--- src/rtl/vga_pkg.sv ---
// vga_pkg: shared 640x480 @ 60 Hz raster constants, counter widths and the
// per-pixel control bundle. The framebuffer fetch and DAC blocks use the same
// definitions.
package vga_pkg;

  // Horizontal timing, in pixel clocks
  localparam int VGA_H_ACTIVE = 640;
  localparam int VGA_H_FP     = 16;
  localparam int VGA_H_SYNC   = 96;
  localparam int VGA_H_BP     = 48;

  // Vertical timing, in lines
  localparam int VGA_V_ACTIVE = 480;
  localparam int VGA_V_FP     = 10;
  localparam int VGA_V_SYNC   = 2;
  localparam int VGA_V_BP     = 33;

  localparam int VGA_H_TOTAL = VGA_H_ACTIVE + VGA_H_FP + VGA_H_SYNC + VGA_H_BP;  // 800
  localparam int VGA_V_TOTAL = VGA_V_ACTIVE + VGA_V_FP + VGA_V_SYNC + VGA_V_BP;  // 525

  localparam int HCOUNT_W = $clog2(VGA_H_TOTAL);
  localparam int VCOUNT_W = $clog2(VGA_V_TOTAL);

  typedef logic [HCOUNT_W-1:0] hcount_t;
  typedef logic [VCOUNT_W-1:0] vcount_t;

  // Control bits that travel with one presented pixel coordinate
  typedef struct packed {
    logic hsync;
    logic vsync;
    logic active;
    logic line_start;
    logic frame_start;
  } vga_ctrl_t;

endpackage

--- src/rtl/vga_sync_2ff.sv ---
// vga_sync_2ff: generic two-flop synchronizer with async active-low reset.
// Brings a slow level signal (e.g. a PLL lock flag) into the clk domain.
module vga_sync_2ff #(
  parameter int               WIDTH     = 1,
  parameter logic [WIDTH-1:0] RESET_VAL = '0
) (
  input  logic             clk,
  input  logic             rst_n,
  input  logic [WIDTH-1:0] d,
  output logic [WIDTH-1:0] q
);

  logic [WIDTH-1:0] meta;

  // Two-stage shift: the first stage may go metastable, the second resolves it
  always_ff @(posedge clk or negedge rst_n) begin
    if (!rst_n) begin
      meta <= RESET_VAL;
      q    <= RESET_VAL;
    end else begin
      // NOTE: non-blocking so q takes the old meta value, giving two real stages.
      meta <= d;
      q    <= meta;
    end
  end

endmodule

--- src/rtl/vga_timing.sv ---
// vga_timing: 640x480 @ 60 Hz raster generator in the pixel clock domain.
// The synchronized PLL lock acts as a run enable; while it is low everything
// idles at reset values and the next run starts at (0,0) with frame_start.
// Optional feature macro: VGA_TIMING_FETCH_EN adds fetch_x/fetch_y/fetch_valid,
// a coordinate FETCH_LEAD clocks ahead of pixel_x/pixel_y for framebuffer reads.
module vga_timing
  import vga_pkg::*;
#(
  parameter int   H_ACTIVE   = VGA_H_ACTIVE,
  parameter int   H_FP       = VGA_H_FP,
  parameter int   H_SYNC     = VGA_H_SYNC,
  parameter int   H_BP       = VGA_H_BP,
  parameter int   V_ACTIVE   = VGA_V_ACTIVE,
  parameter int   V_FP       = VGA_V_FP,
  parameter int   V_SYNC     = VGA_V_SYNC,
  parameter int   V_BP       = VGA_V_BP,
  parameter logic HSYNC_POL  = 1'b0,
  parameter logic VSYNC_POL  = 1'b0,
  parameter int   FETCH_LEAD = 2,
  localparam int  H_TOTAL    = H_ACTIVE + H_FP + H_SYNC + H_BP,
  localparam int  V_TOTAL    = V_ACTIVE + V_FP + V_SYNC + V_BP,
  localparam int  HW         = $clog2(H_TOTAL),
  localparam int  VW         = $clog2(V_TOTAL)
) (
  input  logic          clock,
  input  logic          reset_n,
  input  logic          pll_locked,
`ifdef VGA_TIMING_FETCH_EN
  output logic [HW-1:0] fetch_x,
  output logic [VW-1:0] fetch_y,
  output logic          fetch_valid,
`endif
  output logic          hsync,
  output logic          vsync,
  output logic          active,
  output logic [HW-1:0] pixel_x,
  output logic [VW-1:0] pixel_y,
  output logic          line_start,
  output logic          frame_start
);

  // The fetch counter is preset to FETCH_LEAD on line 0, so the lead must be
  // shorter than one line.
  if (FETCH_LEAD < 0 || FETCH_LEAD >= H_TOTAL) begin : g_bad_lead
    $error("vga_timing: FETCH_LEAD must lie in [0, H_TOTAL-1]");
  end

  // Counter decode points, sized to the counters so compares are unsigned
  localparam logic [HW-1:0] H_LAST  = HW'(H_TOTAL - 1);
  localparam logic [HW-1:0] H_ACT   = HW'(H_ACTIVE);
  localparam logic [HW-1:0] HS_BEG  = HW'(H_ACTIVE + H_FP);
  localparam logic [HW-1:0] HS_END  = HW'(H_ACTIVE + H_FP + H_SYNC - 1);
  localparam logic [VW-1:0] V_LAST  = VW'(V_TOTAL - 1);
  localparam logic [VW-1:0] V_ACT   = VW'(V_ACTIVE);
  localparam logic [VW-1:0] VS_BEG  = VW'(V_ACTIVE + V_FP);
  localparam logic [VW-1:0] VS_END  = VW'(V_ACTIVE + V_FP + V_SYNC - 1);

  localparam vga_ctrl_t CTRL_IDLE = '{
    hsync:       ~HSYNC_POL,
    vsync:       ~VSYNC_POL,
    active:      1'b0,
    line_start:  1'b0,
    frame_start: 1'b0
  };

  function automatic logic [HW-1:0] h_step(input logic [HW-1:0] h);
    return (h == H_LAST) ? '0 : h + 1'b1;
  endfunction

  // v advances only when h wraps, so vsync is line-aligned by construction
  function automatic logic [VW-1:0] v_step(input logic [HW-1:0] h, input logic [VW-1:0] v);
    if (h != H_LAST) return v;
    return (v == V_LAST) ? '0 : v + 1'b1;
  endfunction

  function automatic logic is_active(input logic [HW-1:0] h, input logic [VW-1:0] v);
    return (h < H_ACT) && (v < V_ACT);
  endfunction

  function automatic vga_ctrl_t decode(input logic [HW-1:0] h, input logic [VW-1:0] v);
    vga_ctrl_t c;
    c.active      = is_active(h, v);
    c.hsync       = (h >= HS_BEG && h <= HS_END) ? HSYNC_POL : ~HSYNC_POL;
    c.vsync       = (v >= VS_BEG && v <= VS_END) ? VSYNC_POL : ~VSYNC_POL;
    c.line_start  = (h == '0);
    c.frame_start = (h == '0) && (v == '0);
    return c;
  endfunction

  logic run;

  vga_sync_2ff #(
    .WIDTH    (1),
    .RESET_VAL(1'b0)
  ) u_lock_sync (
    .clk  (clock),
    .rst_n(reset_n),
    .d    (pll_locked),
    .q    (run)
  );

  // h_cnt/v_cnt hold the coordinate to present on the next clock; the output
  // registers below take it together with its decoded control bits.
  logic [HW-1:0] h_cnt;
  logic [VW-1:0] v_cnt;
  logic [HW-1:0] pixel_x_q;
  logic [VW-1:0] pixel_y_q;
  vga_ctrl_t     ctrl_q;

  // Raster counters and aligned output registers; idle at (0,0) while not running
  always_ff @(posedge clock or negedge reset_n) begin
    if (!reset_n) begin
      h_cnt     <= '0;
      v_cnt     <= '0;
      pixel_x_q <= '0;
      pixel_y_q <= '0;
      ctrl_q    <= CTRL_IDLE;
    end else if (!run) begin
      h_cnt     <= '0;
      v_cnt     <= '0;
      pixel_x_q <= '0;
      pixel_y_q <= '0;
      ctrl_q    <= CTRL_IDLE;
    end else begin
      h_cnt     <= h_step(h_cnt);
      v_cnt     <= v_step(h_cnt, v_cnt);
      pixel_x_q <= h_cnt;
      pixel_y_q <= v_cnt;
      ctrl_q    <= decode(h_cnt, v_cnt);
    end
  end

  // Masking with run blanks the outputs on the same edge run falls, instead of
  // one clock later when the registers clear; both inputs are flops, so the
  // result stays glitch-free. On the rising side the registers still hold idle
  // values, so the first visible coordinate is (0,0) one clock after run rises.
  vga_ctrl_t ctrl_o;
  assign ctrl_o      = run ? ctrl_q : CTRL_IDLE;
  assign pixel_x     = run ? pixel_x_q : '0;
  assign pixel_y     = run ? pixel_y_q : '0;
  assign hsync       = ctrl_o.hsync;
  assign vsync       = ctrl_o.vsync;
  assign active      = ctrl_o.active;
  assign line_start  = ctrl_o.line_start;
  assign frame_start = ctrl_o.frame_start;

`ifdef VGA_TIMING_FETCH_EN
  // Lead counter: same sequence as h_cnt/v_cnt, started FETCH_LEAD pixels ahead
  localparam logic [HW-1:0] FH_PRESET = HW'(FETCH_LEAD);

  logic [HW-1:0] fh_cnt;
  logic [VW-1:0] fv_cnt;
  logic [HW-1:0] fetch_x_q;
  logic [VW-1:0] fetch_y_q;
  logic          fetch_valid_q;

  // Lead counter and its registered outputs, aligned with pixel_x/pixel_y
  always_ff @(posedge clock or negedge reset_n) begin
    if (!reset_n) begin
      fh_cnt        <= FH_PRESET;
      fv_cnt        <= '0;
      fetch_x_q     <= '0;
      fetch_y_q     <= '0;
      fetch_valid_q <= 1'b0;
    end else if (!run) begin
      fh_cnt        <= FH_PRESET;
      fv_cnt        <= '0;
      fetch_x_q     <= '0;
      fetch_y_q     <= '0;
      fetch_valid_q <= 1'b0;
    end else begin
      fh_cnt        <= h_step(fh_cnt);
      fv_cnt        <= v_step(fh_cnt, fv_cnt);
      fetch_x_q     <= fh_cnt;
      fetch_y_q     <= fv_cnt;
      fetch_valid_q <= is_active(fh_cnt, fv_cnt);
    end
  end

  assign fetch_x     = run ? fetch_x_q : '0;
  assign fetch_y     = run ? fetch_y_q : '0;
  assign fetch_valid = run & fetch_valid_q;
`endif

endmodule

--- config.mk ---
export PLATFORM = ihp-sg13g2
export DESIGN_NAME = vga_timing
export DESIGN_NICKNAME = d
export VERILOG_FILES = /design/src/rtl/vga_pkg.sv /design/src/rtl/vga_sync_2ff.sv /design/src/rtl/vga_timing.sv
export SDC_FILE = /design/constraint.sdc
export NUM_CORES = 1
export LEC_CHECK = 0
export BUFFER_PORTS_ARGS = -buffer_cell sg13g2_buf_2
export CELL_PAD_IN_SITES_DETAIL_PLACEMENT = 0
export CELL_PAD_IN_SITES_GLOBAL_PLACEMENT = 2
export CORE_ASPECT_RATIO = 1.5
export CORE_MARGIN = 24
export CORE_UTILIZATION = 42
export DETAILED_ROUTE_END_ITERATION = 10
export PLACE_DENSITY_LB_ADDON = 0.1
export SLEW_MARGIN = 15
export SYNTH_ARGS = -nofsm -noshare
export SYNTH_HDL_FRONTEND = slang
export SYNTH_SLANG_ARGS = --single-unit
--- constraint.sdc ---
create_clock -name clock -period 2.9 [get_ports clock]
set_clock_uncertainty 0.15 [all_clocks]
set_input_delay 0.29 -clock clock [delete_from_list [all_inputs] [get_ports clock]]
set_output_delay 0.29 -clock clock [all_outputs]
set_load 0.02 [all_outputs]
==> results.ini, run 1 <==
[critical_path]
cp_cell_sequence=and4_1 > nand4_1 > buf_1 > buf_1 > or3_2 > a21oi_1
crit_fanout=8
critPathLaunch=h_cnt[2]
cp_top_family=simple AND/OR/NAND/NOR gates
path_buf_inv=2
end_kind=flop
r2r-start=h_cnt[2]
crit_top_cell=buf_1
arrival_ns=1.66
worst-setup-path-type=reg -> reg
cp.required_ns=2.85
slowest_delay_ns=0.28
cpMaxStageDelayCell=nand4_1
worst_setup_path_start_kind=flop

[drt]
routed_wl_mm=6.53
wl_per_cell_um=25.9
vias=1548
routed-wl-metal4_um=131
first_pass_iters=4
metal3_wirelength_mm=2.39
drt-initial-drc-count=65
drtAntennaViolNets=0
wl_metal2_mm=4.01
route.detailed.drc=0
via_per_inst=6.14

[pwr]
p_switching_uw=162
p_per_area_mw_per_mm2=274
p_sw_share_pct=13.8
vdd_drop_max_v=0.00133
internal_power_uw=1010
p_leak_uw=0.299
p_clk_share_pct=21.3
p_seq_share_pct=75.8
p_comb_share_pct=3.0

[clock_network]
htree_levels=3
clkSlewWorstSetupHoldPaths_ns=0.05
cts_tree=built
clock_latency_ns=0.23
cts_setup_buffers=0
cts_num_sinks=47
cts_root_buf=buf_4
numCtsBuffers=9
cts_buffer_depth=2

[sta]
maxSlewViolCount=0
relSlewSlack_pct=88.8
finalCriticalPeriod_ns=1.71
max_freq_mhz=586
drv_fanout=0
setup_viol=0
rsz0062_at_grt=false
hold_viol_final=0
tns_ns=0
timing.final.crit_share_pct=58.8
max_slew.worst_pin.slew_ns=0.280

[min_path]
hp-class=reg -> reg
hold_path.startpoint=u_lock_sync.meta

[place]
dp_hpwl_mm=5.06
gp_congestion=0.504
port_buffers=27
dpl_cell_area_mm2=0.00413

[logic_synthesis]
synth-xor-area-share_pct=2.26
syn_inst=205
muxShareOfSynthArea_pct=1.89
synthesis.nets=208
synth_comb_area_leader=simple AND/OR/NAND/NOR gates
ys_seq_area_share_pct=59.8
syn_area_mm2=0.00385
avgSynthCellArea_um2=18.8
ys_seq_elements=47
synth_top_cell_by_area=dfrbpq_1
synthSimpleGateAreaFrac_pct=27.6
synth.top_cell.area_share_pct=59.8
synthDistinctLibCells=28
synth_area_leaders=dfrbpq_1 (60%), and2_1 (10%), nor2_1 (3.2%)
synth_compound_area_share_pct=4.33
synth_warnings=1

[job]
cap_viol_max_count=0

[cells_and_area]
nets=256
fin_area_mm2=0.00428
drive_gt1_share_pct=16.3
syn_to_final_growth_pct=11.1
fillers=530
diodes=0

[grt]
grt_usage_pct=4.76
gr-total-overflow=0
grt_pass1_wl_mm=10.7
antenna_found_initial=0
grt_pass1_vias=1629
grt_start_max_net_pins=9

[floorplanning]
tap_cells=0
std_cell_rows=30
coreArea_mm2=0.00882
initial_core_util_pct=43.7
dieHeight_um=165
die-area_mm2=0.0209
die_w_um=126
io_pins=28

[run_status]
outcome=finished, final reports clean

==> state kept, by name (all words and copies together), names as in the netlist <==
name / cells
pixel_x_q: 10
u_lock_sync.q: 1
ctrl_q: 5
h_cnt: 10
u_lock_sync.meta: 1
pixel_y_q: 10
v_cnt: 10
==> layer usage <==
| layer | share of wire, % | global-route usage, % | vias to the layer above |
|---|---|---|---|
| Metal4 | 2.0 | 0 | 0 |
| Metal2 | 61 | 14.4 | 699 |
| Metal1 | - | - | 823 |
| Metal3 | 37 | 5.77 | 26 |
| Metal5 | 0 | 0 | - |
==> layout make-up <==
cell class / count / area (um^2) / share of cell area, %
Sequential cell: 47 / 2300 / 53.8
Multi-Input combinational cell: 139 / 1390 / 32.4
Timing Repair Buffer: 49 / 414 / 9.67
Clock buffer: 9 / 131 / 3.05
Inverter: 7 / 38.1 / 0.891
Clock inverter: 1 / 5.44 / 0.127
==> path summary, 6_finish.rpt <==
check | end | slack, ns | cells after the start
max | v_cnt[3] | 1.19 | 6
min | u_lock_sync.q | 0.05 | 0
max reg2reg | v_cnt[3] | 1.19 | 6
min reg2reg | u_lock_sync.q | 0.05 | 0
max in group asynchronous | pixel_x_q[9] | 1.78 | 4
min in group asynchronous | v_cnt[2] | 0.12 | 1
==> cell usage after synthesis <==
cell	count
and4_1	4
xor2_1	4
or3_1	1
nor3_2	1
and2_1	43
nor4_2	1
buf_2	2
nor3_1	7
xnor2_1	2
mux2_1	4
or4_1	2
nand3b_1	3
nand4_1	5
nor4_1	3
buf_4	2
nor2_1	17
o21ai_1	8
nand2_1	11
and3_1	2
a22oi_1	2
or3_2	3
a21oi_1	8
inv_1	7
or2_1	1
buf_8	1
nand3_1	7
dfrbpq_1	47
buf_1	7
==> what timing repair did <==
item                                   in CTS  in global routing
resized for setup                           0                  0
hold buffers                                1                  0
endpoints found under the hold margin       1                  0
==> power by group through the flow <==
stage | Sequential [uW] | Combinational [uW] | Clock, uW
6_report | 889 | 34.9 | 250
3_3_place_gp | 899 | 34.4 | 0
4_1_cts | 888 | 35.8 | 258
5_1_grt | 888 | 39.6 | 279
3_5_place_dp | 900 | 34.8 | 0
2_1_floorplan | 899 | 16.4 | 0
==> through the flow <==
step | cells | power [uW] | setup slack [ns] | util, % | hold slack (ns)
floorplan | 205 | 915 | 1.64 | - | 0.0336
global placement | 241 | 934 | 1.29 | 46.8 | 0.0352
detailed placement | 241 | 935 | 1.23 | 46.8 | 0.0366
finish | 252 | 1170 | 1.19 | 48.5 | 0.0472
CTS | 252 | 1180 | 1.19 | 48.5 | 0.0491
global route | 252 | 1210 | 1.05 | 48.5 | 0.0554
==> cells by family (layout without fill, tap and decap cells) <==
kind of cell,Yosys count,in the layout
simple gates,111,111
flops,47,47
buf+inv,19,66
compound gates,18,18
xor+xnor,6,6
mux,4,4
==> cell usage in the layout (no fill, tap or decap) <==
cell type	synthesis	layout
buf_1	7	21
nand4_1	5	5
xnor2_1	2	2
o21ai_1	8	8
buf_4	2	9
a22oi_1	2	2
dlygate4sd3_1	0	1
mux2_1	4	4
or2_1	1	1
nand3_1	7	7
nand3b_1	3	3
nor4_1	3	3
nor3_1	7	7
or3_1	1	1
a21oi_1	8	8
and2_1	43	43
inv_1	7	8
nor4_2	1	1
nand2_1	11	11
xor2_1	4	4
nor2_1	17	17
dfrbpq_1	47	47
and3_1	2	2
or3_2	3	3
buf_2	2	27
nor3_2	1	1
and4_1	4	4
or4_1	2	2
==> worst register-to-register path, delay by kind of cell, from the launching register on <==
kind                   cells  stage delay (ns)
AND/OR/NAND/NOR            3             0.75
buffers and inverters      2             0.36
flip-flops                 1             0.24
AO/OA/AOI/OAI              1             0.08
No activity file was read; power rests on OpenSTA's default activity.
==> inputs of run 2 (changes only) <==
--- a/config.mk
+++ b/config.mk
@@ -5,12 +5,13 @@
 export SDC_FILE = /design/constraint.sdc
 export NUM_CORES = 1
 export LEC_CHECK = 0
+export ABC_AREA = 1
 export BUFFER_PORTS_ARGS = -buffer_cell sg13g2_buf_2
 export CELL_PAD_IN_SITES_DETAIL_PLACEMENT = 0
 export CELL_PAD_IN_SITES_GLOBAL_PLACEMENT = 2
 export CORE_ASPECT_RATIO = 1.5
 export CORE_MARGIN = 24
-export CORE_UTILIZATION = 42
+export CORE_UTILIZATION = 33
 export DETAILED_ROUTE_END_ITERATION = 10
 export PLACE_DENSITY_LB_ADDON = 0.1
 export SLEW_MARGIN = 15
==> constraint.sdc (replaced) <==
create_clock -name clock -period 1.54 [get_ports clock]
set_clock_uncertainty 0.15 [all_clocks]
set_input_delay 0.154 -clock clock [delete_from_list [all_inputs] [get_ports clock]]
set_output_delay 0.154 -clock clock [all_outputs]
set_load 0.02 [all_outputs]
==> run 2 against run 1 <==
Combinational power increased by 100%. Register-to-register slack got worse by 0.92 ns. Global-route usage shrank 0.76 points. Wire length increased by 4.3%. Total power up 88%. Synthesized area increased by 3.7%. Design area rose by 4.9%. Die area grew 21%. Clock power rose by 87%. Worst setup slack got worse by 1.0 ns. Non-clock buffer count did not move. Cell count increased by 29%. Largest cell class unchanged.
==> results.ini, run 2 <==
[clock_network]
cts_num_sinks=47
cts_setup_buffers=0
ctsResizeCount=0
clkSlewWorstSetupHoldPaths_ns=0.05
cts_tree=built
clock_latency_ns=0.24
htree_levels=3
cts_root_buf=buf_4
cts_buffer_depth=2
numCtsBuffers=9
ctsHoldBuffers=1

[sta]
relSlewSlack_pct=89.9
hold_viol_final=0
tns_ns=0
maxSlewViolCount=0
max_slew.worst_pin.slew_ns=0.253
timing.final.crit_share_pct=87.6
setup_ws_ns=0.192
finalCriticalPeriod_ns=1.35
fin_hold_ws_ns=0.0202
drv_fanout=0
setup_viol=0
max_freq_mhz=742
rsz0062_at_grt=false

[critical_path]
worst_setup_path_start_kind=flop
cp.required_ns=1.24
worst-setup-path-type=reg -> out
arrival_ns=1.04
end_kind=primary output
crit_fanout=7

[cells_and_area]
nets=328
layout_common_cells=nand2_1 (82), inv_1 (59), dfrbpq_1 (47)
final_common_cell=nand2_1
syn_to_final_growth_pct=12.4
drive_gt1_share_pct=14.2
fillers=792
diodes=0
fin_area_mm2=0.00449

[logic_synthesis]
syn_area_mm2=0.00399
synth.top_cell.area_share_pct=57.7
avgSynthCellArea_um2=14.7
synthesis.nets=274
synth.most_common_cell=nand2_1
synthDistinctLibCells=24
synth_area_leaders=dfrbpq_1 (58%), nand2_1 (15%), inv_1 (7.9%)
syn_inst=271
synth_warnings=1
ys_seq_elements=47
ys_seq_area_share_pct=57.7
synthFlopType=dfrbpq_1
synth_top_cell_by_area=dfrbpq_1
synthTopCellsByCount=nand2_1 (82), inv_1 (58), dfrbpq_1 (47)

[grt]
gr-total-overflow=0
grt_pass1_vias=1803
grt_pass1_wl_mm=11.0
grt_start_max_net_pins=9
antenna_found_initial=0
grt_usage_pct=4.00

[drt]
route.detailed.drc=0
routed-wl-metal4_um=7
drt-initial-drc-count=55
drtAntennaViolNets=0
wl_metal2_mm=3.77
routed_wl_mm=6.81
wl_per_cell_um=21.0
via_per_inst=5.30
metal3_wirelength_mm=3.03
vias=1716
first_pass_iters=4

[place]
dp_hpwl_mm=5.38
place_ws_ns=0.276
dpl_cell_area_mm2=0.00433
gp_congestion=0.498
port_buffers=27

[floorplanning]
dieHeight_um=183
io_pins=28
die_w_um=138
coreArea_mm2=0.0115
initial_core_util_pct=34.6
std_cell_rows=34
tap_cells=0
die-area_mm2=0.0252

[job]
cap_viol_max_count=0

[min_path]
hp-class=in -> async

[pwr]
p_leak_uw=0.445
internal_power_uw=1900
p_comb_share_pct=3.2
p_clk_share_pct=21.2
p_seq_share_pct=75.6
p_sw_share_pct=13.9
power_uw=2210
p_switching_uw=306
p_per_area_mw_per_mm2=492
vdd_drop_max_v=0.00912

[run_status]
outcome=finished, final reports clean

==> run 2: changes by cell type in the layout (fill, tap and decap cells not counted), sizes merged, moves of 6 or more <==
| cell | before | now |
|---|---|---|
| nand3 | 7 | 16 |
| and2 | 43 | 1 |
| o21ai | 8 | 2 |
| nand2 | 11 | 84 |
| nor2 | 17 | 23 |
| inv | 8 | 60 |
==> run 2: final timing paths <==
| check | start | to | slack, ns | cells past startpoint |
|---|---|---|---|---|
| min reg2reg | u_lock_sync.meta | u_lock_sync.q | 0.05 | 0 |
| max reg2reg | h_cnt[0] | v_cnt[3] | 0.27 | 6 |
| min | reset_n | v_cnt[6] | 0.02 | 1 |
| max in group asynchronous | reset_n | ctrl_q[1] | 0.85 | 3 |
| min in group clock | u_lock_sync.meta | u_lock_sync.q | 0.05 | 0 |
| max | u_lock_sync.q | hsync | 0.19 | 4 |
==> run 2: logic make-up (layout without fill, tap and decap cells) <==
family	count (synthesis)	after routing	share of synthesized area (%)
AO/OA/AOI/OAI	11	11	2.54
AND/OR/NAND/NOR	146	146	29.4
flip-flops	47	47	57.7
buffers and inverters	65	118	9.68
XOR/XNOR	2	2	0.727
==> run 2: layer usage <==
layer / share of wire [%] / GRT usage [%]
Metal4: 0.10 / 0
Metal2: 55 / 10.2
Metal3: 44 / 6.29
Metal5: 0 / 0
==> run 2: critical path, stage by stage (launching register included) <==
cell and delay [ns]:
dfrbpq_1 0.26, buf_1 0.18, buf_1 0.16, nand2_1 0.09
buf_2 0.12
==> run 2: area by class of cell <==
cell class / count / area [um^2] / share of cell area (%)
clock buffers: 9 / 131 / 2.91
multi-input cells: 159 / 1300 / 29.1
clock inverters: 1 / 5.44 / 0.121
repair buffers: 49 / 417 / 9.30
inverters: 59 / 327 / 7.28
flip-flops and latches: 47 / 2300 / 51.3
==> run 2: power by group through the flow <==
stage | Clock (uW) | Sequential, uW | Combinational [uW]
floorplan | 0 | 1690 | 36.0
global placement | 0 | 1690 | 72.9
detailed placement | 0 | 1690 | 71.8
CTS | 481 | 1670 | 73.6
global route | 519 | 1670 | 81.5
finish | 468 | 1670 | 71.3
==> run 2: through the flow <==
stage	utilization, %	std cells
6_report	38.9	324
5_1_grt	38.9	324
4_1_cts	38.9	324
3_5_place_dp	37.6	313
3_3_place_gp	37.6	313
2_1_floorplan	-	271
